Note: the PDK is modified. The flow below ran on ASAP7 with modified .lib files, in which the cells' delays, pin capacitances and power were randomly rescaled. The results are therefore not those of the original ASAP7. The other PDK files (.lef, .gds, wire RC) are unchanged.

### config.mk
export PLATFORM = asap7
export DESIGN_NAME = gpr_port_ctrl
export DESIGN_NICKNAME = d
export VERILOG_FILES = /design/src/rtl/gpr_port_ctrl_pkg.sv /design/src/rtl/gpr_wb_fifo.sv /design/src/rtl/gpr_port_ctrl.sv
export SDC_FILE = /design/constraint.sdc
export NUM_CORES = 1
export LEC_CHECK = 0
export CORE_MARGIN = 1
export CORE_UTILIZATION = 50
export CORNER = TC
export CTS_BUF_LIST = BUFx8_ASAP7_75t_R
export DETAILED_ROUTE_END_ITERATION = 8
export DONT_BUFFER_PORTS = 1
export PLACE_DENSITY = 0.74
export SYNTH_ARGS = -nofsm -noshare
export SYNTH_HDL_FRONTEND = slang
export SYNTH_SLANG_ARGS = --single-unit
export TC_NLDM_LIB_FILES = /design/modified/asap7sc7p5t_AO_RVT_TT_nldm_211120.lib /design/modified/asap7sc7p5t_INVBUF_RVT_TT_nldm_220122.lib /design/modified/asap7sc7p5t_OA_RVT_TT_nldm_211120.lib /design/modified/asap7sc7p5t_SIMPLE_RVT_TT_nldm_211120.lib /design/modified/asap7sc7p5t_SEQ_RVT_TT_nldm_220123.lib
### constraint.sdc
# times in ps, capacitances in fF
create_clock -name clk -period 945 [get_ports clk]
set_clock_uncertainty 15 [all_clocks]
set_input_delay 0 -clock clk [delete_from_list [all_inputs] [get_ports clk]]
set_output_delay 0 -clock clk [all_outputs]
set_load 2 [all_outputs]
### src/rtl/gpr_port_ctrl_pkg.sv
// Shared sizing, writeback entry type and one-hot decode used by the GPR
// port controller, its writeback FIFO and the GPR array.
package gpr_port_ctrl_pkg;

  localparam int NREG      = 32;
  localparam int IDX_W     = 5;
  localparam int DW        = 32;
  localparam int WBQ_DEPTH = 2;

  typedef struct packed {
    logic [IDX_W-1:0] rd;
    logic [DW-1:0]    data;
  } wb_entry_t;

  function automatic logic [NREG-1:0] onehot(input logic [IDX_W-1:0] idx);
    logic [NREG-1:0] vec;
    vec      = {NREG{1'b0}};
    vec[idx] = 1'b1;
    return vec;
  endfunction

endpackage

### src/rtl/gpr_wb_fifo.sv
// Small synchronous FIFO that buffers execute results until the GPR write
// port is free. The head entry is visible before it is popped.
module gpr_wb_fifo
  import gpr_port_ctrl_pkg::*;
#(
  parameter int DEPTH = WBQ_DEPTH
) (
  input  logic      clk,
  input  logic      rst,
  input  logic      push,
  input  logic      pop,
  input  wb_entry_t din,
  output wb_entry_t head,
  output logic      full,
  output logic      empty
);

  localparam int PTR_W = $clog2(DEPTH);

  wb_entry_t        mem [DEPTH];
  logic [PTR_W-1:0] wr_ptr;
  logic [PTR_W-1:0] rd_ptr;
  logic [PTR_W:0]   count;

  // Pointers and occupancy; DEPTH is a power of two so pointers wrap naturally.
  always_ff @(posedge clk or posedge rst) begin
    if (rst) begin
      wr_ptr <= '0;
      rd_ptr <= '0;
      count  <= '0;
    end else begin
      if (push) wr_ptr <= wr_ptr + PTR_W'(1);
      if (pop)  rd_ptr <= rd_ptr + PTR_W'(1);
      case ({push, pop})
        2'b10:   count <= count + (PTR_W+1)'(1);
        2'b01:   count <= count - (PTR_W+1)'(1);
        default: count <= count;
      endcase
    end
  end

  // Storage carries no reset; only entries below count are ever observed.
  always_ff @(posedge clk) begin
    if (push) mem[wr_ptr] <= din;
  end

  assign head  = mem[rd_ptr];
  assign full  = (count == (PTR_W+1)'(DEPTH));
  assign empty = (count == '0);

endmodule

### src/rtl/gpr_port_ctrl.sv
// GPR port controller: busy scoreboard, writeback buffering, one-hot
// read/write enables and bus-C bypass selection for operands.
module gpr_port_ctrl
  import gpr_port_ctrl_pkg::*;
(
  input  logic             clk,
  input  logic             rst,
  input  logic             iss_valid,
  output logic             iss_ready,
  input  logic [IDX_W-1:0] iss_rs1,
  input  logic [IDX_W-1:0] iss_rs2,
  input  logic [IDX_W-1:0] iss_rd,
  input  logic             iss_rd_we,
  input  logic             wb_valid,
  output logic             wb_ready,
  input  logic [IDX_W-1:0] wb_rd,
  input  logic [DW-1:0]    wb_data,
  output logic [NREG-1:0]  rd_A_en,
  output logic [NREG-1:0]  rd_B_en,
  output logic [NREG-1:0]  wt_en,
  output logic [NREG-1:0]  through_C_en,
  output logic [DW-1:0]    data_in,
  output logic             opnd_valid,
  output logic             sel_A_c,
  output logic             sel_B_c,
  output logic             sb_err
);

  logic [NREG-1:0] busy;
  logic [NREG-1:0] busy_next;
  wb_entry_t       head;
  wb_entry_t       push_entry;
  logic            fifo_full;
  logic            fifo_empty;
  logic            pop;
  logic            push;
  logic            ok_a;
  logic            ok_b;
  logic            waw_ok;
  logic            accept;
  logic            byp_a;
  logic            byp_b;

  assign pop        = !fifo_empty;
  assign wb_ready   = !fifo_full;
  assign push       = wb_valid & wb_ready;
  assign push_entry = '{rd: wb_rd, data: wb_data};

  gpr_wb_fifo #(.DEPTH(WBQ_DEPTH)) u_wb_fifo (
    .clk   (clk),
    .rst   (rst),
    .push  (push),
    .pop   (pop),
    .din   (push_entry),
    .head  (head),
    .full  (fifo_full),
    .empty (fifo_empty)
  );

  // Hazard check and scoreboard update; the head being written this cycle is
  // the final value for its register, so a matching source may use bus C.
  always_comb begin
    ok_a      = (iss_rs1 == '0) || !busy[iss_rs1] || (pop && head.rd == iss_rs1);
    ok_b      = (iss_rs2 == '0) || !busy[iss_rs2] || (pop && head.rd == iss_rs2);
    waw_ok    = !iss_rd_we || (iss_rd == '0) || !busy[iss_rd];
    iss_ready = ok_a & ok_b & waw_ok;
    accept    = iss_valid & iss_ready;
    byp_a     = pop && (iss_rs1 != '0) && (head.rd == iss_rs1);
    byp_b     = pop && (iss_rs2 != '0) && (head.rd == iss_rs2);
    busy_next = busy;
    if (pop) busy_next[head.rd] = 1'b0;
    else     busy_next = busy_next;
    if (accept && iss_rd_we && iss_rd != '0) busy_next[iss_rd] = 1'b1;
    else                                      busy_next = busy_next;
    busy_next[0] = 1'b0;
  end

  // Registered port outputs and scoreboard state.
  always_ff @(posedge clk or posedge rst) begin
    if (rst) begin
      busy         <= '0;
      sb_err       <= 1'b0;
      wt_en        <= '0;
      through_C_en <= '0;
      data_in      <= '0;
      opnd_valid   <= 1'b0;
      sel_A_c      <= 1'b0;
      sel_B_c      <= 1'b0;
      rd_A_en      <= '0;
      rd_B_en      <= '0;
    end else begin
      busy         <= busy_next;
      sb_err       <= sb_err | (push && wb_rd != '0 && !busy[wb_rd]);
      wt_en        <= (pop && head.rd != '0) ? onehot(head.rd) : '0;
      through_C_en <= (pop && head.rd != '0) ? onehot(head.rd) : '0;
      data_in      <= pop ? head.data : '0;
      opnd_valid   <= accept;
      sel_A_c      <= accept & byp_a;
      sel_B_c      <= accept & byp_b;
      rd_A_en      <= (accept && !byp_a) ? onehot(iss_rs1) : '0;
      rd_B_en      <= (accept && !byp_b) ? onehot(iss_rs2) : '0;
    end
  end

endmodule
### asap7_excerpts/config.mk
# Excerpt of asap7/config.mk
# The design's config.mk overrides what is set with ?=.
export DONT_USE_CELLS          = *x1p*_ASAP7* *xp*_ASAP7*
export DONT_USE_CELLS          += SDF* ICG*
export IO_PLACER_H             ?= M4
export IO_PLACER_V             ?= M5
export MIN_ROUTING_LAYER       ?= M2
export MIN_CLK_ROUTING_LAYER   ?= M4
export MAX_ROUTING_LAYER       ?= M7
### asap7_excerpts/tech.lef
# Excerpt of asap7/lef/asap7_tech_1x_201209.lef
LAYER M1
  TYPE ROUTING ;
  DIRECTION VERTICAL ;
  PITCH 0.036 ;
  WIDTH 0.018 ;
END M1
LAYER M2
  TYPE ROUTING ;
  DIRECTION HORIZONTAL ;
  WIDTH 0.018 ;
  PITCH 0.045 0.036 ;
END M2
LAYER M3
  TYPE ROUTING ;
  DIRECTION VERTICAL ;
  PITCH 0.036 ;
  WIDTH 0.018 ;
END M3
LAYER M4
  TYPE ROUTING ;
  DIRECTION HORIZONTAL ;
  PITCH 0.048 ;
  WIDTH 0.024 ;
END M4
LAYER M5
  TYPE ROUTING ;
  DIRECTION VERTICAL ;
  PITCH 0.048 ;
  WIDTH 0.024 ;
END M5
LAYER M6
  TYPE ROUTING ;
  DIRECTION HORIZONTAL ;
  PITCH 0.064 ;
  WIDTH 0.032 ;
END M6
LAYER M7
  TYPE ROUTING ;
  DIRECTION VERTICAL ;
  PITCH 0.064 ;
  WIDTH 0.032 ;
  TYPE ROUTING ;
  DIRECTION VERTICAL ;
END M7
# Excerpt of asap7/lef/asap7sc7p5t_28_R_1x_220121a.lef
SITE asap7sc7p5t
  CLASS CORE ;
  SIZE 0.054 BY 0.270 ;
END asap7sc7p5t
### asap7_excerpts/setRC.tcl
# Excerpt of asap7/setRC.tcl
# Resistance in kohm and capacitance in fF, per um of wire. Final timing uses extracted values instead.
set_layer_rc -layer M2 -resistance 4.62311E-02 -capacitance 1.84542E-01
set_layer_rc -layer M3 -resistance 3.63251E-02 -capacitance 1.53955E-01
set_layer_rc -layer M4 -resistance 2.03083E-02 -capacitance 1.89434E-01
set_layer_rc -layer M5 -resistance 1.93005E-02 -capacitance 1.71593E-01
set_layer_rc -layer M6 -resistance 1.18619E-02 -capacitance 1.76146E-01
set_layer_rc -layer M7 -resistance 1.25311E-02 -capacitance 1.47030E-01
set_wire_rc -signal -resistance 3.23151E-02 -capacitance 1.73323E-01
set_wire_rc -clock -resistance 5.13971E-02 -capacitance 1.44549E-01
### asap7_excerpts/modified/cells.lib
/* modified .lib (not the original values) */
/* An excerpt, not the whole library; the values are the modified ones that the flow read. It holds,
   for a selection of cell families, the type with the most instances after synthesis of the first
   run. It also covers part of the worst setup path after layout of the first run. Delay tables are
   given for some arcs of that path, cut to the rows and columns near its slews and loads. Of an
   arc's conditions, only those that set its delay on the path are kept. Further tables are
   examples, with their first few index points only. All files have the units and conditions of the
   first. Other cells, attributes and tables are omitted. */
/* /design/modified/asap7sc7p5t_AO_RVT_TT_nldm_211120.lib (modified) */
library (asap7sc7p5t_AO_RVT_TT_nldm_211120) {
  delay_model : table_lookup;
  capacitive_load_unit (1,ff);
  leakage_power_unit : "1pW";
  time_unit : "1ps";
  voltage_unit : "1V";
  nom_voltage : 0.7;
  lu_table_template (delay_template_7x7_x1) {
    variable_1 : input_net_transition;
    variable_2 : total_output_net_capacitance;
  }
  cell (AO21x1_ASAP7_75t_R) {
    area : 0.08748;
    leakage_power () {
      value : 47.3199;
    }
    pin (Y) {
      direction : output;
      function : "(A1 * A2) + (B)";
    }
    pin (A1) {
      direction : input;
      capacitance : 0.561585;
    }
    pin (A2) {
      direction : input;
      capacitance : 0.57572;
    }
    pin (B) {
      direction : input;
      capacitance : 0.576444;
    }
  }
  cell (AOI21x1_ASAP7_75t_R) {
    area : 0.11664;
    pin (Y) {
      direction : output;
      function : "(!A1 * !B) + (!A2 * !B)";
      timing () {
        related_pin : "B";
        timing_sense : negative_unate;
        timing_type : combinational;
        when : "(A1 * !A2)";
        cell_rise (delay_template_7x7_x1) {
          index_1 ("20, 40");
          index_2 ("5.76, 11.52");
          values ( \
            "54.3203, 89.251", \
            "64.7486, 99.4475" \
          );
        }
      }
    }
    pin (A1) {
      direction : input;
      capacitance : 1.12365;
    }
    pin (A2) {
      direction : input;
      capacitance : 0.972922;
    }
    pin (B) {
      direction : input;
      capacitance : 1.14571;
    }
  }
}
/* /design/modified/asap7sc7p5t_INVBUF_RVT_TT_nldm_220122.lib (modified) */
library (asap7sc7p5t_INVBUF_RVT_TT_nldm_211120) {
  lu_table_template (delay_template_7x7_x1) {
    variable_1 : input_net_transition;
    variable_2 : total_output_net_capacitance;
  }
  power_lut_template (power_template_7x7_x1) {
    variable_1 : input_transition_time;
    variable_2 : total_output_net_capacitance;
  }
  cell (BUFx2_ASAP7_75t_R) {
    area : 0.0729;
    leakage_power () {
      value : 76.3986;
    }
    pin (Y) {
      direction : output;
      function : "A";
      timing () {
        related_pin : "A";
        timing_sense : positive_unate;
        timing_type : combinational;
        cell_rise (delay_template_7x7_x1) {
          index_1 ("10, 20, 40");
          index_2 ("1.44, 2.88");
          values ( \
            "21.4002, 25.1123", \
            "25.0947, 28.8319", \
            "31.2209, 35.0752" \
          );
        }
      }
    }
    pin (A) {
      direction : input;
      capacitance : 0.699905;
    }
  }
  cell (BUFx6f_ASAP7_75t_R) {
    area : 0.1458;
    pin (Y) {
      direction : output;
      function : "A";
      timing () {
        related_pin : "A";
        timing_sense : positive_unate;
        timing_type : combinational;
        cell_rise (delay_template_7x7_x1) {
          index_1 ("40, 80, 160");
          index_2 ("46.08, 92.16");
          values ( \
            "62.075, 96.9582", \
            "70.0253, 104.846", \
            "80.6165, 115.497" \
          );
        }
      }
    }
    pin (A) {
      direction : input;
      capacitance : 1.57576;
    }
  }
  cell (INVx1_ASAP7_75t_R) {
    area : 0.04374;
    leakage_power () {
      value : 34.2764;
    }
    pin (Y) {
      direction : output;
      function : "!A";
      timing () {
        related_pin : "A";
        timing_sense : negative_unate;
        timing_type : combinational;
        cell_rise (delay_template_7x7_x1) {
          index_1 ("5, 10");
          index_2 ("0.72, 1.44, 2.88");
          values ( \
            "12.0875, 17.2222, 27.2571", \
            "15.2239, 20.3278, 30.2976" \
          );
        }
      }
      internal_power () {
        related_pin : "A";
        rise_power (power_template_7x7_x1) {
          index_1 ("5, 10, 20");
          index_2 ("0.72, 1.44");
          values ( \
            "0.0972608, 0.0998056", \
            "0.0929896, 0.0953904", \
            "0.091492, 0.0930096" \
          );
        }
      }
    }
    pin (A) {
      direction : input;
      capacitance : 0.706718;
    }
  }
}
/* /design/modified/asap7sc7p5t_OA_RVT_TT_nldm_211120.lib (modified) */
library (asap7sc7p5t_OA_RVT_TT_nldm_211120) {
  lu_table_template (delay_template_7x7_x1) {
    variable_1 : input_net_transition;
    variable_2 : total_output_net_capacitance;
  }
  cell (OA211x2_ASAP7_75t_R) {
    area : 0.11664;
    leakage_power () {
      value : 107.743;
    }
    pin (Y) {
      direction : output;
      function : "(A1 * B * C) + (A2 * B * C)";
      timing () {
        related_pin : "A1";
        timing_sense : positive_unate;
        timing_type : combinational;
        cell_rise (delay_template_7x7_x1) {
          index_1 ("5, 10");
          index_2 ("1.44, 2.88");
          values ( \
            "30.2171, 35.026", \
            "31.8355, 36.6504" \
          );
        }
      }
    }
    pin (A1) {
      direction : input;
      capacitance : 0.439283;
    }
    pin (A2) {
      direction : input;
      capacitance : 0.465217;
    }
    pin (B) {
      direction : input;
      capacitance : 0.354431;
    }
    pin (C) {
      direction : input;
      capacitance : 0.364009;
    }
  }
}
/* /design/modified/asap7sc7p5t_SIMPLE_RVT_TT_nldm_211120.lib (modified) */
library (asap7sc7p5t_SIMPLE_RVT_TT_nldm_211120) {
  lu_table_template (delay_template_7x7_x1) {
    variable_1 : input_net_transition;
    variable_2 : total_output_net_capacitance;
  }
  power_lut_template (power_template_7x7_x1) {
    variable_1 : input_transition_time;
    variable_2 : total_output_net_capacitance;
  }
  cell (AND2x2_ASAP7_75t_R) {
    area : 0.08748;
    pin (Y) {
      direction : output;
      function : "(A * B)";
      timing () {
        related_pin : "A";
        timing_sense : positive_unate;
        timing_type : combinational;
        cell_fall (delay_template_7x7_x1) {
          index_1 ("80, 160, 320");
          index_2 ("1.44, 2.88");
          values ( \
            "67.6355, 73.1702", \
            "90.1994, 96.3253", \
            "121.321, 128.332" \
          );
        }
      }
    }
    pin (A) {
      direction : input;
      capacitance : 0.565491;
    }
    pin (B) {
      direction : input;
      capacitance : 0.615797;
    }
  }
  cell (AND3x1_ASAP7_75t_R) {
    area : 0.08748;
    leakage_power () {
      value : 71.5396;
    }
    pin (Y) {
      direction : output;
      function : "(A * B * C)";
    }
    pin (A) {
      direction : input;
      capacitance : 0.690013;
    }
    pin (B) {
      direction : input;
      capacitance : 0.647028;
    }
    pin (C) {
      direction : input;
      capacitance : 0.646179;
    }
  }
  cell (NAND2x1_ASAP7_75t_R) {
    area : 0.08748;
    leakage_power () {
      value : 74.8131;
    }
    pin (Y) {
      direction : output;
      function : "(!A) + (!B)";
      timing () {
        related_pin : "A";
        timing_sense : negative_unate;
        timing_type : combinational;
        cell_rise (delay_template_7x7_x1) {
          index_1 ("5, 10, 20");
          index_2 ("0.72, 1.44");
          values ( \
            "19.4052, 24.9482", \
            "22.613, 28.338", \
            "29.4538, 35.0709" \
          );
        }
      }
      internal_power () {
        related_pin : "B";
        rise_power (power_template_7x7_x1) {
          index_1 ("5, 10, 20");
          index_2 ("0.72, 1.44, 2.88");
          values ( \
            "0.122154, 0.127013, 0.130949", \
            "0.117348, 0.121155, 0.125559", \
            "0.112594, 0.115491, 0.119879" \
          );
        }
      }
    }
    pin (A) {
      direction : input;
      capacitance : 0.901067;
    }
    pin (B) {
      direction : input;
      capacitance : 0.901201;
    }
  }
  cell (NOR2x1_ASAP7_75t_R) {
    area : 0.08748;
    leakage_power () {
      value : 61.5471;
    }
    pin (Y) {
      direction : output;
      function : "(!A * !B)";
      timing () {
        related_pin : "A";
        timing_sense : negative_unate;
        timing_type : combinational;
        cell_rise (delay_template_7x7_x1) {
          index_1 ("5, 10, 20");
          index_2 ("0.72, 1.44");
          values ( \
            "16.808, 21.8891", \
            "19.5311, 24.6522", \
            "23.8545, 29.553" \
          );
        }
      }
    }
    pin (A) {
      direction : input;
      capacitance : 1.2517;
    }
    pin (B) {
      direction : input;
      capacitance : 1.27147;
    }
  }
  cell (OR2x2_ASAP7_75t_R) {
    area : 0.08748;
    pin (Y) {
      direction : output;
      function : "(A) + (B)";
      timing () {
        related_pin : "B";
        timing_sense : positive_unate;
        timing_type : combinational;
        cell_fall (delay_template_7x7_x1) {
          index_1 ("40, 80");
          index_2 ("11.52, 23.04");
          values ( \
            "87.7418, 119.427", \
            "102.64, 134.74" \
          );
        }
      }
    }
    pin (A) {
      direction : input;
      capacitance : 0.663799;
    }
    pin (B) {
      direction : input;
      capacitance : 0.682201;
    }
  }
  cell (OR3x1_ASAP7_75t_R) {
    area : 0.08748;
    leakage_power () {
      value : 59.2719;
    }
    pin (Y) {
      direction : output;
      function : "(A) + (B) + (C)";
    }
    pin (A) {
      direction : input;
      capacitance : 0.774877;
    }
    pin (B) {
      direction : input;
      capacitance : 0.724511;
    }
    pin (C) {
      direction : input;
      capacitance : 0.724886;
    }
  }
  cell (TIEHIx1_ASAP7_75t_R) {
    area : 0.04374;
    leakage_power () {
      value : 0.569941;
    }
    pin (H) {
      direction : output;
      function : "1";
    }
  }
  cell (XNOR2x2_ASAP7_75t_R) {
    area : 0.16038;
    leakage_power () {
      value : 94.6148;
    }
    pin (Y) {
      direction : output;
      function : "(A * B) + (!A * !B)";
      timing () {
        related_pin : "B";
        timing_sense : negative_unate;
        timing_type : combinational;
        when : "!A";
        cell_fall (delay_template_7x7_x1) {
          index_1 ("40, 80, 160");
          index_2 ("1.44, 2.88");
          values ( \
            "77.5777, 84.2753", \
            "87.9356, 94.5848", \
            "102.49, 109.164" \
          );
        }
      }
    }
    pin (A) {
      direction : input;
      capacitance : 1.31308;
    }
    pin (B) {
      direction : input;
      capacitance : 1.26947;
    }
  }
}
/* /design/modified/asap7sc7p5t_SEQ_RVT_TT_nldm_220123.lib (modified) */
library (asap7sc7p5t_SEQ_RVT_TT_nldm_220123) {
  lu_table_template (delay_template_7x7) {
    variable_1 : input_net_transition;
    variable_2 : total_output_net_capacitance;
  }
  power_lut_template (passive_power_template_7x1) {
    variable_1 : input_transition_time;
  }
  cell (DFFASRHQNx1_ASAP7_75t_R) {
    area : 0.37908;
    leakage_power () {
      value : 225.073;
    }
    pin (QN) {
      direction : output;
      function : "IQN";
      timing () {
        related_pin : "CLK";
        timing_sense : non_unate;
        timing_type : rising_edge;
        cell_fall (delay_template_7x7) {
          index_1 ("10, 20");
          index_2 ("2.88, 5.76, 11.52");
          values ( \
            "97.9025, 116.972, 147.671", \
            "102.675, 121.748, 152.45" \
          );
        }
      }
    }
    pin (CLK) {
      direction : input;
      capacitance : 0.453641;
      internal_power () {
        when : "(!D * !RESETN * !SETN * !QN)";
        rise_power (passive_power_template_7x1) {
          index_1 ("5, 10, 20");
          values ( \
            "0.18691, 0.184876, 0.18146" \
          );
        }
      }
    }
    pin (D) {
      direction : input;
      capacitance : 0.550445;
    }
    pin (RESETN) {
      direction : input;
      capacitance : 0.724994;
    }
    pin (SETN) {
      direction : input;
      capacitance : 1.05786;
    }
    ff (IQN,IQNN) {
      clear : "!SETN";
      clocked_on : "CLK";
      next_state : "!D";
      preset : "!RESETN";
    }
  }
}
Results with the modified .lib:
# [Word level (Yosys, flattened, before mapping)]
# Memory sizes are Yosys's and may differ from the RTL's.
# Index checks and enable logic that the tools add are counted.
# Widths: inputs -> output; s select.
[classes] addsub=4 n_lt_le_gt_ge=9 n_eq_ne=5 mux=25 bitwise=10 n_reduce_logical=42
[ops] cell="$mux 32" count=6
[ops] cell="$and 32x32->32" count=1
[ops] cell="$not 32->32" count=1
[ops] cell="$or 32x32->32" count=1
[ops] cell="$lt 5x6->1 const B" count=5
[ops] cell="$reduce_bool 5->1" count=5
[ops] cell="$bmux 1 s5" count=4
[ops] cell="$demux 1 s5" count=4
[ops] cell="$ge 5x1->1 const B" count=4
[ops] cell="$logic_and 1x1->1" count=17
[ops] cell="$logic_not 5->1" count=3
[ops] cell="$eq 5x5->1" count=2
[ops] cell="$mux 1" count=10
[ops] cell="$logic_not 1->1" count=9
[ops] cell="$and 1x1->1" count=6
[ops] cell="$logic_or 1x1->1" count=6
[ops] cell="$eq 2x2->1 const B" count=2
[ops] cell="$pmux 2 s2" count=1
[ops] cell="$add 1x1->1 const B" count=2
[ops] cell="$add 2x1->2 const B" count=1
[ops] cell="$eq 2x1->1 const B" count=1
[ops] cell="$logic_not 2->1" count=1
[ops] cell="$reduce_bool 2->1" count=1
[ops] cell="$sub 2x1->2 const B" count=1
[ops] cell="$or 1x1->1" count=1
[word_totals] regBits=167 mem_bits_rw=74 inputBits=57 out_inout_bits=166 wordCells=108 memories=1
[mem_list] memory="u_wb_fifo.mem" words=2 word_bits=37 read_ports=1 rd_clocked_by_memory_dff=0 wr=1 line_no="gpr_wb_fifo.sv:20" source="wb_entry_t mem [DEPTH];"

# [Depth between registers and ports, before layout]
# Gate-level depths: netlist of the first run.
[depth] word_depth=11 depth_mapped=11 ltp_nobuf=7

# [Hierarchy]
# Synthesis of the first run repeated with hierarchy kept, for this count alone.
[hier_totals] hier_cells=1289 area_unflattened_um2=174.435
[modules_own_cells] mod="gpr_port_ctrl" n_inst=1 cells_each=904 area_per_inst_um2=124.120 seq_area_each_um2=61.411
[modules_own_cells] mod="gpr_wb_fifo" n_inst=1 cells_each=385 area_per_inst_um2=50.316 seq_area_each_um2=23.095

# [Worst setup path before layout of the first run]
# OpenSTA, ideal clock, no wires.
[synth_timing] kind="reg-to-reg" startpoint="register u_wb_fifo.rd_ptr" endpoint="register rd_A_en[12]" setup_ps=39.5 arrival_time_ps=659.9 t_required_ps=890.5 slack_ps=230.6 stages_incl_launch_ff=11 path_buffers=3 synth_period_minus_slack_ps=714.4 path_cell_list="DFFASRHQNx1 AND2x2 AOI21x1 XNOR2x2 OR4x1 OR2x2 BUFx4f AOI221x1 BUFx6f BUFx6f AND4x2"
[synth_via] elab_chain_cells=9 word_cells_on_any_way=14 cone_classes="2 x eq/ne; 1 x mux; 3 x bitwise; 7 x reduce/logical; 1 x memory"
[synth_lines] element="start, declared" line_no="gpr_wb_fifo.sv:22" source="logic [PTR_W-1:0] rd_ptr;"
[synth_lines] element="start signal, assigned" line_no="gpr_wb_fifo.sv:33" source="if (pop) rd_ptr <= rd_ptr + PTR_W'(1);"
[synth_lines] element="$mem_v2 2x37 *"
[synth_lines] element="$eq 5x5->1 (on tied branches)" line_no="gpr_port_ctrl.sv:63, gpr_port_ctrl.sv:64"
[synth_lines] element="$logic_and 1x1->1 (on tied branches)" line_no="gpr_port_ctrl.sv:63, gpr_port_ctrl.sv:64"
[synth_lines] element="$logic_or 1x1->1 (on tied branches)" line_no="gpr_port_ctrl.sv:63, gpr_port_ctrl.sv:64"
[synth_lines] element="$and 1x1->1 * (2 in a row)" line_no="gpr_port_ctrl.sv:66" source="iss_ready = ok_a & ok_b & waw_ok;"
[synth_lines] element="via iss_ready" line_no="gpr_port_ctrl.sv:9" source="output logic iss_ready,"
[synth_lines] element="$and 1x1->1 *" line_no="gpr_port_ctrl.sv:67" source="accept = iss_valid & iss_ready;"
[synth_lines] element="$logic_and 1x1->1 *" line_no="gpr_port_ctrl.sv:100" source="rd_A_en <= (accept && !byp_a) ? onehot(iss_rs1) : '0;"
[synth_lines] element="$mux 32 *" line_no="gpr_port_ctrl.sv:100"
[synth_lines] element="end signal, assigned" line_no="gpr_port_ctrl.sv:100"
[synth_lines] element="end, declared" line_no="gpr_port_ctrl.sv:18" source="output logic [NREG-1:0] rd_A_en,"
# Mark *: on every way through the listed nets, which the timed path passes. The rest lies on a longest branch.
# A chain may end at the register's enable or synchronous reset.

# [Final worst setup path of the first run]
[layout_timing] startpoint="register u_wb_fifo.rd_ptr" endpoint="register rd_A_en[28]"
# Same word-level chain as after synthesis.

# [Cells and area after synthesis of the first run, for the excerpt's cell types]
[synth_cells_by_type] cell_type="INVx1" count=249 total_area_um2=10.891
[synth_cells_by_type] cell_type="DFFASRHQNx1" count=166 total_area_um2=62.927
[synth_cells_by_type] cell_type="BUFx2" count=132 total_area_um2=9.623
[synth_cells_by_type] cell_type="NAND2x1" count=111 total_area_um2=9.710
[synth_cells_by_type] cell_type="AO21x1" count=109 total_area_um2=9.535
[synth_cells_by_type] cell_type="NOR2x1" count=103 total_area_um2=9.010
[synth_cells_by_type] cell_type="AND3x1" count=86 total_area_um2=7.523
[synth_cells_by_type] cell_type="OA211x2" count=67 total_area_um2=7.815
[synth_cells_by_type] cell_type="AND2x2" count=13 total_area_um2=1.137
[synth_cells_by_type] cell_type="OR3x1" count=11 total_area_um2=0.962
[synth_cells_by_type] cell_type="XNOR2x2" count=7 total_area_um2=1.123
[synth_cells_by_type] cell_type="AOI21x1" count=4 total_area_um2=0.467
[synth_cells_by_type] cell_type="BUFx6f" count=3 total_area_um2=0.437
[synth_cells_by_type] cell_type="OR2x2" count=1 total_area_um2=0.087
[synth_cells_by_type] cell_type="TIEHIx1" count=1 total_area_um2=0.044
[synth_cells_by_type] cell_type="types not in the excerpt (23)" count=221 total_area_um2=38.316
[synth_cells_by_type] cell_type="total" count=1284 total_area_um2=169.609

# [Cell delays on the worst setup path of the routed design of the first run]
# Loads are pin plus wire capacitance. Wire resistance can move a delay away from a plain table lookup.
[layout_launch] kind="reg-to-reg" launch_clock_arrival_ps=96.5
[layout_path_arcs] cell_type="DFFASRHQNx1" pins="CLK -> QN" edge_in_out="rise -> fall" input_wire_delay_ps=0.0 input_slew_ps=18.8 fanout=7 load_cap_fF=5.90 arc_delay_ps=121.7
[layout_path_arcs] cell_type="AND2x2" pins="A -> Y" edge_in_out="fall -> fall" input_wire_delay_ps=0.3 input_slew_ps=83.1 fanout=2 load_cap_fF=2.08 arc_delay_ps=70.9
[layout_path_arcs] cell_type="AOI21x1" pins="B -> Y" edge_in_out="fall -> rise" input_wire_delay_ps=0.1 input_slew_ps=23.5 fanout=6 load_cap_fF=5.91 arc_delay_ps=56.5
[layout_path_arcs] cell_type="XNOR2x2" pins="B -> Y" edge_in_out="rise -> fall" input_wire_delay_ps=1.1 input_slew_ps=99.2 fanout=1 load_cap_fF=0.86 arc_delay_ps=88.7
[layout_path_arcs] cell_type="OR4x1" pins="A -> Y" edge_in_out="fall -> fall" input_wire_delay_ps=0.0 input_slew_ps=20.8 fanout=2 load_cap_fF=2.28 arc_delay_ps=71.7
[layout_path_arcs] cell_type="OR2x2" pins="B -> Y" edge_in_out="fall -> fall" input_wire_delay_ps=0.3 input_slew_ps=42.6 fanout=26 load_cap_fF=22.08 arc_delay_ps=113.1
[layout_path_arcs] cell_type="AOI221x1" pins="A1 -> Y" edge_in_out="fall -> rise" input_wire_delay_ps=0.5 input_slew_ps=146.4 fanout=1 load_cap_fF=1.62 arc_delay_ps=58.3
[layout_path_arcs] cell_type="BUFx6f" pins="A -> Y" edge_in_out="rise -> rise" input_wire_delay_ps=0.1 input_slew_ps=70.3 fanout=68 load_cap_fF=54.07 arc_delay_ps=66.7
[layout_path_arcs] cell_type="AND4x1" pins="B -> Y" edge_in_out="rise -> rise" input_wire_delay_ps=14.0 input_slew_ps=113.4 fanout=1 load_cap_fF=0.87 arc_delay_ps=75.3
[layout_path_arcs] cell_type="BUFx2" pins="A -> Y" edge_in_out="rise -> rise" input_wire_delay_ps=0.1 input_slew_ps=28.3 fanout=1 load_cap_fF=0.61 arc_delay_ps=25.4
[layout_capture] arrival_time_ps=861.5 t_required_ps=1003.1 slack_ps=141.6

Results with the modified .lib:
==> results.md, run 1 <==
- Outcome: finished with violations
- Failing checks: hold timing
- Via Count: 12984
- RSZ-0062 raised after global routing: no
- Critical path buffer and inverter count: 2
- XOR/XNOR Fraction of Synth Area: 0.7565%
- Share of the cycle needed by the critical path after routing: 85.01%
- Worst rel slew slack: 24.19%
- H-tree levels: 1
- P_leak: 90.10 nW
- Number of standard cells in the final layout excluding fillers: 1831
- Kind of end point of the critical path: register
- Number of design rule violations left after detail routing: 0
- Worst reg-to-reg setup slack: 142 ps
- Post-layout min period: 803.4 ps
- Die H: 20.42 um
- Kind of launch point of the worst setup path: register
- Routed WL: 4.030 mm
- Net total in the final layout: 1737
- Commonest cells in the netlist: INVx1_ASAP7_75t_R (249), DFFASRHQNx1_ASAP7_75t_R (166), BUFx2_ASAP7_75t_R (132)
- Cell variety after synth: 38
- ANT nets after route: 0
- GPL Wtd Cong: 0.5922
- Starting DRC count in detailed routing: 346
- Largest net degree at the start of global routing: 114
- Pre-Repair DR Iteration Count: 4
- Critical path class: reg -> reg
- Count of warnings emitted by yosys: 1
- Final hold violation count: 1
- Flip-flop and latch count after synthesis: 240
- Critical Path AT: 862 ps
- Endpoint required time on the critical path: 1003 ps
- All-Layer GR Usage: 11.07%
- Area of the mapped netlist: 169.6 um^2
- Starting Density: 51.07%
- Number of setup violations in the final report: 0
- Fraction of layout cells with a size suffix above 1: 29.11%
- Max Transition Viols Final: 0
- Total Die Area: 416.9 um^2
- Simple logic cell fraction of the synthesized area: 21.91%
- Clock latency reported for the late side of the worst-skew pair: 100 ps
- Per-instance average area after synthesis: 0.1321 um^2
- Synthesized-area fraction occupied by adder cells: 0%
- Post-Synthesis Cells: 1284
- Crit path max-delay family: simple AND/OR/NAND/NOR gates
- Levels on crit path: 9
- Worst Tran Pin Value: 242.6 ps
- Number of buffers created by CTS: 23
- Most instantiated library cell after synthesis: INVx1_ASAP7_75t_R
- IO buf count: 0
- Highest clock rate: 1.245 GHz
- Clock slew seen by the registers of the worst setup and hold paths: 20 ps
- Sequential cell area fraction in the yosys report: 49.82%
- Number of global-route vias before repair: 11559
- Pwr Density: 4531 nW/um^2
- Most used flip-flop cell after synthesis: DFFASRHQNx1_ASAP7_75t_R
- R2R depth: 9
- First-pass GRT wire length: 5.927 mm
- P&R area growth vs syn: 18.71%
- Clock Tree Root: BUFx8_ASAP7_75t_R
- Peak ir drop on the vdd network: 0.002194 V
- Type of the most critical hold path: in -> async
- Worst-path fanout max: 68
- Boundary Pins: 223
- Synthesized-area fraction occupied by ao, oa, aoi and oai cells: 14.89%
- Main combinational cell family by area after synthesis: simple AND/OR/NAND/NOR gates
- HPWL reported at the end of detailed placement: 2.424 mm
- Total clock sinks: 240
- Wire per inst: 2.201 um
- Cells after DPL: 1456
- Minimum hold slack: -0.1893 ps
- Most area-hungry cell type in the Yosys netlist: DFFASRHQNx1_ASAP7_75t_R
- Std-Cell Rows: 67
- CP Cell Sequence: AND2x2, AOI21x1, XNOR2x2, OR4x1, OR2x2, AOI221x1, BUFx6f, AND4x1, BUFx2
- Synth top area share: 37.10%
- Global-route congestion overflow total: 0
- Slowest stage cell, crit path: DFFASRHQNx1_ASAP7_75t_R
- Area contributors post-synth: DFFASRHQNx1_ASAP7_75t_R (37%), DFFHQNx1_ASAP7_75t_R (13%), INVx1_ASAP7_75t_R (6.4%)
- Core area: 332.1 um^2
- Via count normalized by instance count: 7.091
- Delay of the slowest critical-path stage: 122 ps
- CTS Buffer Depth: 3
- Antenna diode count: 0
- Max-cap violation count: 0
- Fill cell instance count of the final layout: 1637
- Async SR Flop Fraction: 69.17%
- Accumulated negative setup slack: 0 ps
- Overall die width: 20.42 um
- Clock tree from TritonCTS: built
-- path summary, 6_finish.rpt --
check | startpoint | to
min | rst | data_in[6]
max | u_wb_fifo.rd_ptr | rd_A_en[28]
max in group asynchronous | rst | busy[3]
min reg2reg | sb_err | sb_err
max reg2reg | u_wb_fifo.rd_ptr | rd_A_en[28]
min in group clk | wb_data[15] | u_wb_fifo.mem[0][15]
-- cells by family after synthesis --
| kind of cell | Yosys count |
|---|---|
| xor gates and xnor gates | 8 |
| buffers and inverters | 388 |
| other | 2 |
| DFF | 240 |
| AOI/OAI and AO/OA | 241 |
| and+or+nand+nor | 405 |
-- cell type report --
type	instances	area [um^2]	share of cell area, %
flip-flops and latches	240	84.51	41.97
inverters	250	11.01	5.467
well taps	134	3.907	1.941
tie cells	168	7.348	3.650
multi-input cells	654	63.70	31.64
clock buffers	25	4.374	2.172
clock inverters	17	1.006	0.4997
repair buffers	343	25.49	12.66
-- per-stage QoR --
stage / setup WS [ps] / utilization [%] / hold WS, ps / instance area, um^2 / power, mW
finish: 141.6 / 60.62 / -0.1893 / 201.3 / 0.9122
global route: 116.9 / 60.62 / 0.6102 / 201.3 / 0.9446
CTS: 152.2 / 59.89 / -26.17 / 198.9 / 0.8982
detailed placement: 161.6 / 51.66 / -2.815 / 171.6 / 0.6457
global placement: 167.8 / 51.66 / -1.998 / 171.6 / 0.6421
floorplan: 159.3 / - / -4.491 / 176.9 / 0.6367
-- sequential cells by signal (all words and copies together), names as in the netlist, 2 cells and up --
register,count
data_in,32
wt_en,31
u_wb_fifo.mem,74
rd_A_en,32
busy,31
rd_B_en,32
u_wb_fifo.count,2
-- per-layer routing --
metal  vias to the layer above  wire, um  track usage (%)
M2                        6889      1354            26.13
M4                         185       560            3.048
M5                           6       140            2.242
M3                        1146      1968            22.67
M7                           -         3                0
M1                        4754         -                -
M6                           4         1                0
-- worst register-to-register path: stages (launching register included) --
cell,delay (ps)
DFFASRHQNx1_ASAP7_75t_R,122
AND2x2_ASAP7_75t_R,71
AOI21x1_ASAP7_75t_R,57
XNOR2x2_ASAP7_75t_R,90
OR4x1_ASAP7_75t_R,72
OR2x2_ASAP7_75t_R,113
AOI221x1_ASAP7_75t_R,59
BUFx6f_ASAP7_75t_R,67
AND4x1_ASAP7_75t_R,89
BUFx2_ASAP7_75t_R,26
-- power breakdown --
| group | leakage (nW) | switching (mW) | internal, mW |
|---|---|---|---|
| Combinational | 53.9 | 0.240 | 0.154 |
| Clock | 3.94 | 0.108 | 0.0837 |
| Sequential | 32.3 | 0.0687 | 0.257 |
| Total | 90.1 | 0.417 | 0.495 |
-- placed cells by master (no fill, tap or decap), drive strengths merged, types with 2 or more instances in the layout --
cell,count
BUF,368
INV,267
DFFASRHQN,166
TIEHI,166
NAND2,111
AO21,110
NOR2,103
AND3,86
DFFHQN,74
AND4,69
OA211,67
AO32,34
OA21,14
AND2,13
OR3,11
XNOR2,7
AO221,5
AOI21,4
OR4,4
OR5,4
AO22,2
TIELO,2
-- repair_timing --
action | in CTS | in global routing
setup buffers | 0 | 0
hold endpoints to repair | 288 | 37
hold buffers | 300 | 33
No activity file was read; power rests on OpenSTA's default activity.
==> run 2, diff against run 1 <==
--- a/config.mk
+++ b/config.mk
@@ -8,7 +8,7 @@
 export CORE_MARGIN = 1
 export CORE_UTILIZATION = 50
 export CORNER = TC
-export CTS_BUF_LIST = BUFx8_ASAP7_75t_R
+export CTS_BUF_LIST = BUFx4_ASAP7_75t_R BUFx8_ASAP7_75t_R BUFx16f_ASAP7_75t_R
 export DETAILED_ROUTE_END_ITERATION = 8
 export DONT_BUFFER_PORTS = 1
 export PLACE_DENSITY = 0.74
Results with the modified .lib:
==> results.md, run 2 (synthesis gave the netlist of run 1 again) <==
- Outcome: finished with violations
- Failing checks: hold timing
- CTS Buffer Depth: 3
- Fraction of layout cells with a size suffix above 1: 32.12%
- GPL Wtd Cong: 0.5922
- Clock tree from TritonCTS: built
- ANT nets after route: 0
- Final core occ: 62.17%
- Core area: 332.1 um^2
- First-pass GRT wire length: 6.021 mm
- Share of the cycle needed by the critical path after routing: 86.20%
- Final WS setup: 130.4 ps
- Critical Path AT: 891 ps
- Cells after DPL: 1456
- Number of flip-flops in the largest register: 74
- Highest clock rate: 1.228 GHz
- Clock slew seen by the registers of the worst setup and hold paths: 21 ps
- Number of global-route vias before repair: 11704
- Boundary Pins: 223
- Commonest non-fill, non-tap cell in the layout: BUFx2_ASAP7_75t_R
- Die H: 20.42 um
- Worst-path fanout max: 31
- Std-Cell Rows: 67
- Routed WL: 4.185 mm
- RSZ-0062 raised after global routing: no
- Number of setup violations in the final report: 0
- Kind of launch point of the worst setup path: register
- H-tree levels: 1
- Pwr Density: 4510 nW/um^2
- Slowest stage cell, crit path: DFFASRHQNx1_ASAP7_75t_R
- Top register by number of flip-flops: u_wb_fifo.mem
- Net total in the final layout: 1802
- Type of the most critical hold path: in -> async
- Pre-CTS WS: 161.6 ps
- Clock Tree Root: BUFx4_ASAP7_75t_R
- All-Layer GR Usage: 11.24%
- Via Count: 13348
- Final hold violation count: 2
- Global-route congestion overflow total: 0
- Via count normalized by instance count: 7.040
- Pre-Repair DR Iteration Count: 4
- Overall die width: 20.42 um
- Total Die Area: 416.9 um^2
- Worst rel slew slack: 24.78%
- Fill cell instance count of the final layout: 1634
- Minimum hold slack: -2.226 ps
- Final Instance Area: 206.5 um^2
- Accumulated negative setup slack: 0 ps
- Max-cap violation count: 0
- Starting Density: 51.07%
- HPWL reported at the end of detailed placement: 2.424 mm
- P&R area growth vs syn: 21.74%
- Antenna diode count: 0
- P_leak: 93.18 nW
- Critical path class: reg -> reg
- Wire per inst: 2.207 um
- Peak ir drop on the vdd network: 0.002192 V
- CP Cell Sequence: AND2x2, AOI21x1, XNOR2x2, OR4x1, OR2x2, NAND2x1, BUFx3, AO32x1, BUFx2
- IO buf count: 0
- Max Transition Viols Final: 0
- Number of buffers created by CTS: 23
- Worst Tran Pin Value: 240.7 ps
- Delay of the slowest critical-path stage: 122 ps
- Clock latency reported for the late side of the worst-skew pair: 120 ps
- Total clock sinks: 240
- Number of design rule violations left after detail routing: 0
- Largest net degree at the start of global routing: 114
- Worst reg-to-reg setup slack: 130 ps
- Overall Power: 0.9313 mW
- Post-layout min period: 814.6 ps
- Number of standard cells in the final layout excluding fillers: 1896
- Most used cells in the layout excluding fill and tap cells: BUFx2_ASAP7_75t_R (397), INVx1_ASAP7_75t_R (248), DFFASRHQNx1_ASAP7_75t_R (166), TIEHIx1_ASAP7_75t_R (166), NAND2x1_ASAP7_75t_R (111)
- Endpoint required time on the critical path: 1022 ps
- Starting DRC count in detailed routing: 280
- Post-detailed-placement cell area: 171.6 um^2
- Kind of end point of the critical path: register
-- run 2: changes by cell type in the layout (fill, tap and decap cells not counted) --
cell	before	now
INVx5_ASAP7_75t_R	1	0
INVx1_ASAP7_75t_R	255	248
BUFx2_ASAP7_75t_R	332	397
BUFx8_ASAP7_75t_R	26	23
BUFx4_ASAP7_75t_R	0	10
BUFx16f_ASAP7_75t_R	0	1
-- run 2: power breakdown --
group / leakage [nW] / internal [mW] / total [mW] / switching, mW
sequential: 32.3 / 0.257 / 0.327 / 0.0696
clock: 4.29 / 0.0951 / 0.203 / 0.108
combinational: 56.6 / 0.158 / 0.402 / 0.244
-- run 2: routing by layer --
| layer | track usage [%] | vias up | wire length [um] |
|---|---|---|---|
| M1 | - | 4884 | - |
| M2 | 26.49 | 7143 | 1401 |
| M3 | 22.97 | 1128 | 2054 |
| M4 | 3.190 | 191 | 580 |
| M5 | 2.330 | 2 | 148 |
| M6 | 0 | 0 | 0 |
| M7 | 0 | - | 0 |
-- run 2: critical path, delay by kind of cell (launching register included) --
family | cells | cell delay [ps]
simple gates | 4 | 337
flops | 1 | 122
compound gates | 2 | 121
xor+xnor | 1 | 89
buf+inv | 2 | 88
-- run 2: final timing paths --
kind,depth (start not counted),start,to
max,9,u_wb_fifo.rd_ptr,busy[3]
min,8,rst,data_in[7]
max reg2reg,9,u_wb_fifo.rd_ptr,busy[3]
min reg2reg,1,sb_err,sb_err
max in group asynchronous,8,rst,busy[16]
min in group clk,4,iss_rs2[3],sel_B_c
-- run 2: what timing repair did --
item                                   CTS  global route
hold buffers                           302            96
setup buffers                            0             0
endpoints found under the hold margin  288            65
-- run 2: cell type report --
type                       count  area, um^2  area share, %
inverter                     250       11.01          5.331
multi-input combinational    654       63.70          30.85
clock buffer                  33       5.190          2.514
tap                          134       3.907          1.892
timing repair buffer         408       30.22          14.64
tie                          168       7.348          3.559
clock inverter                 9      0.5978         0.2895
sequential                   240       84.51          40.93
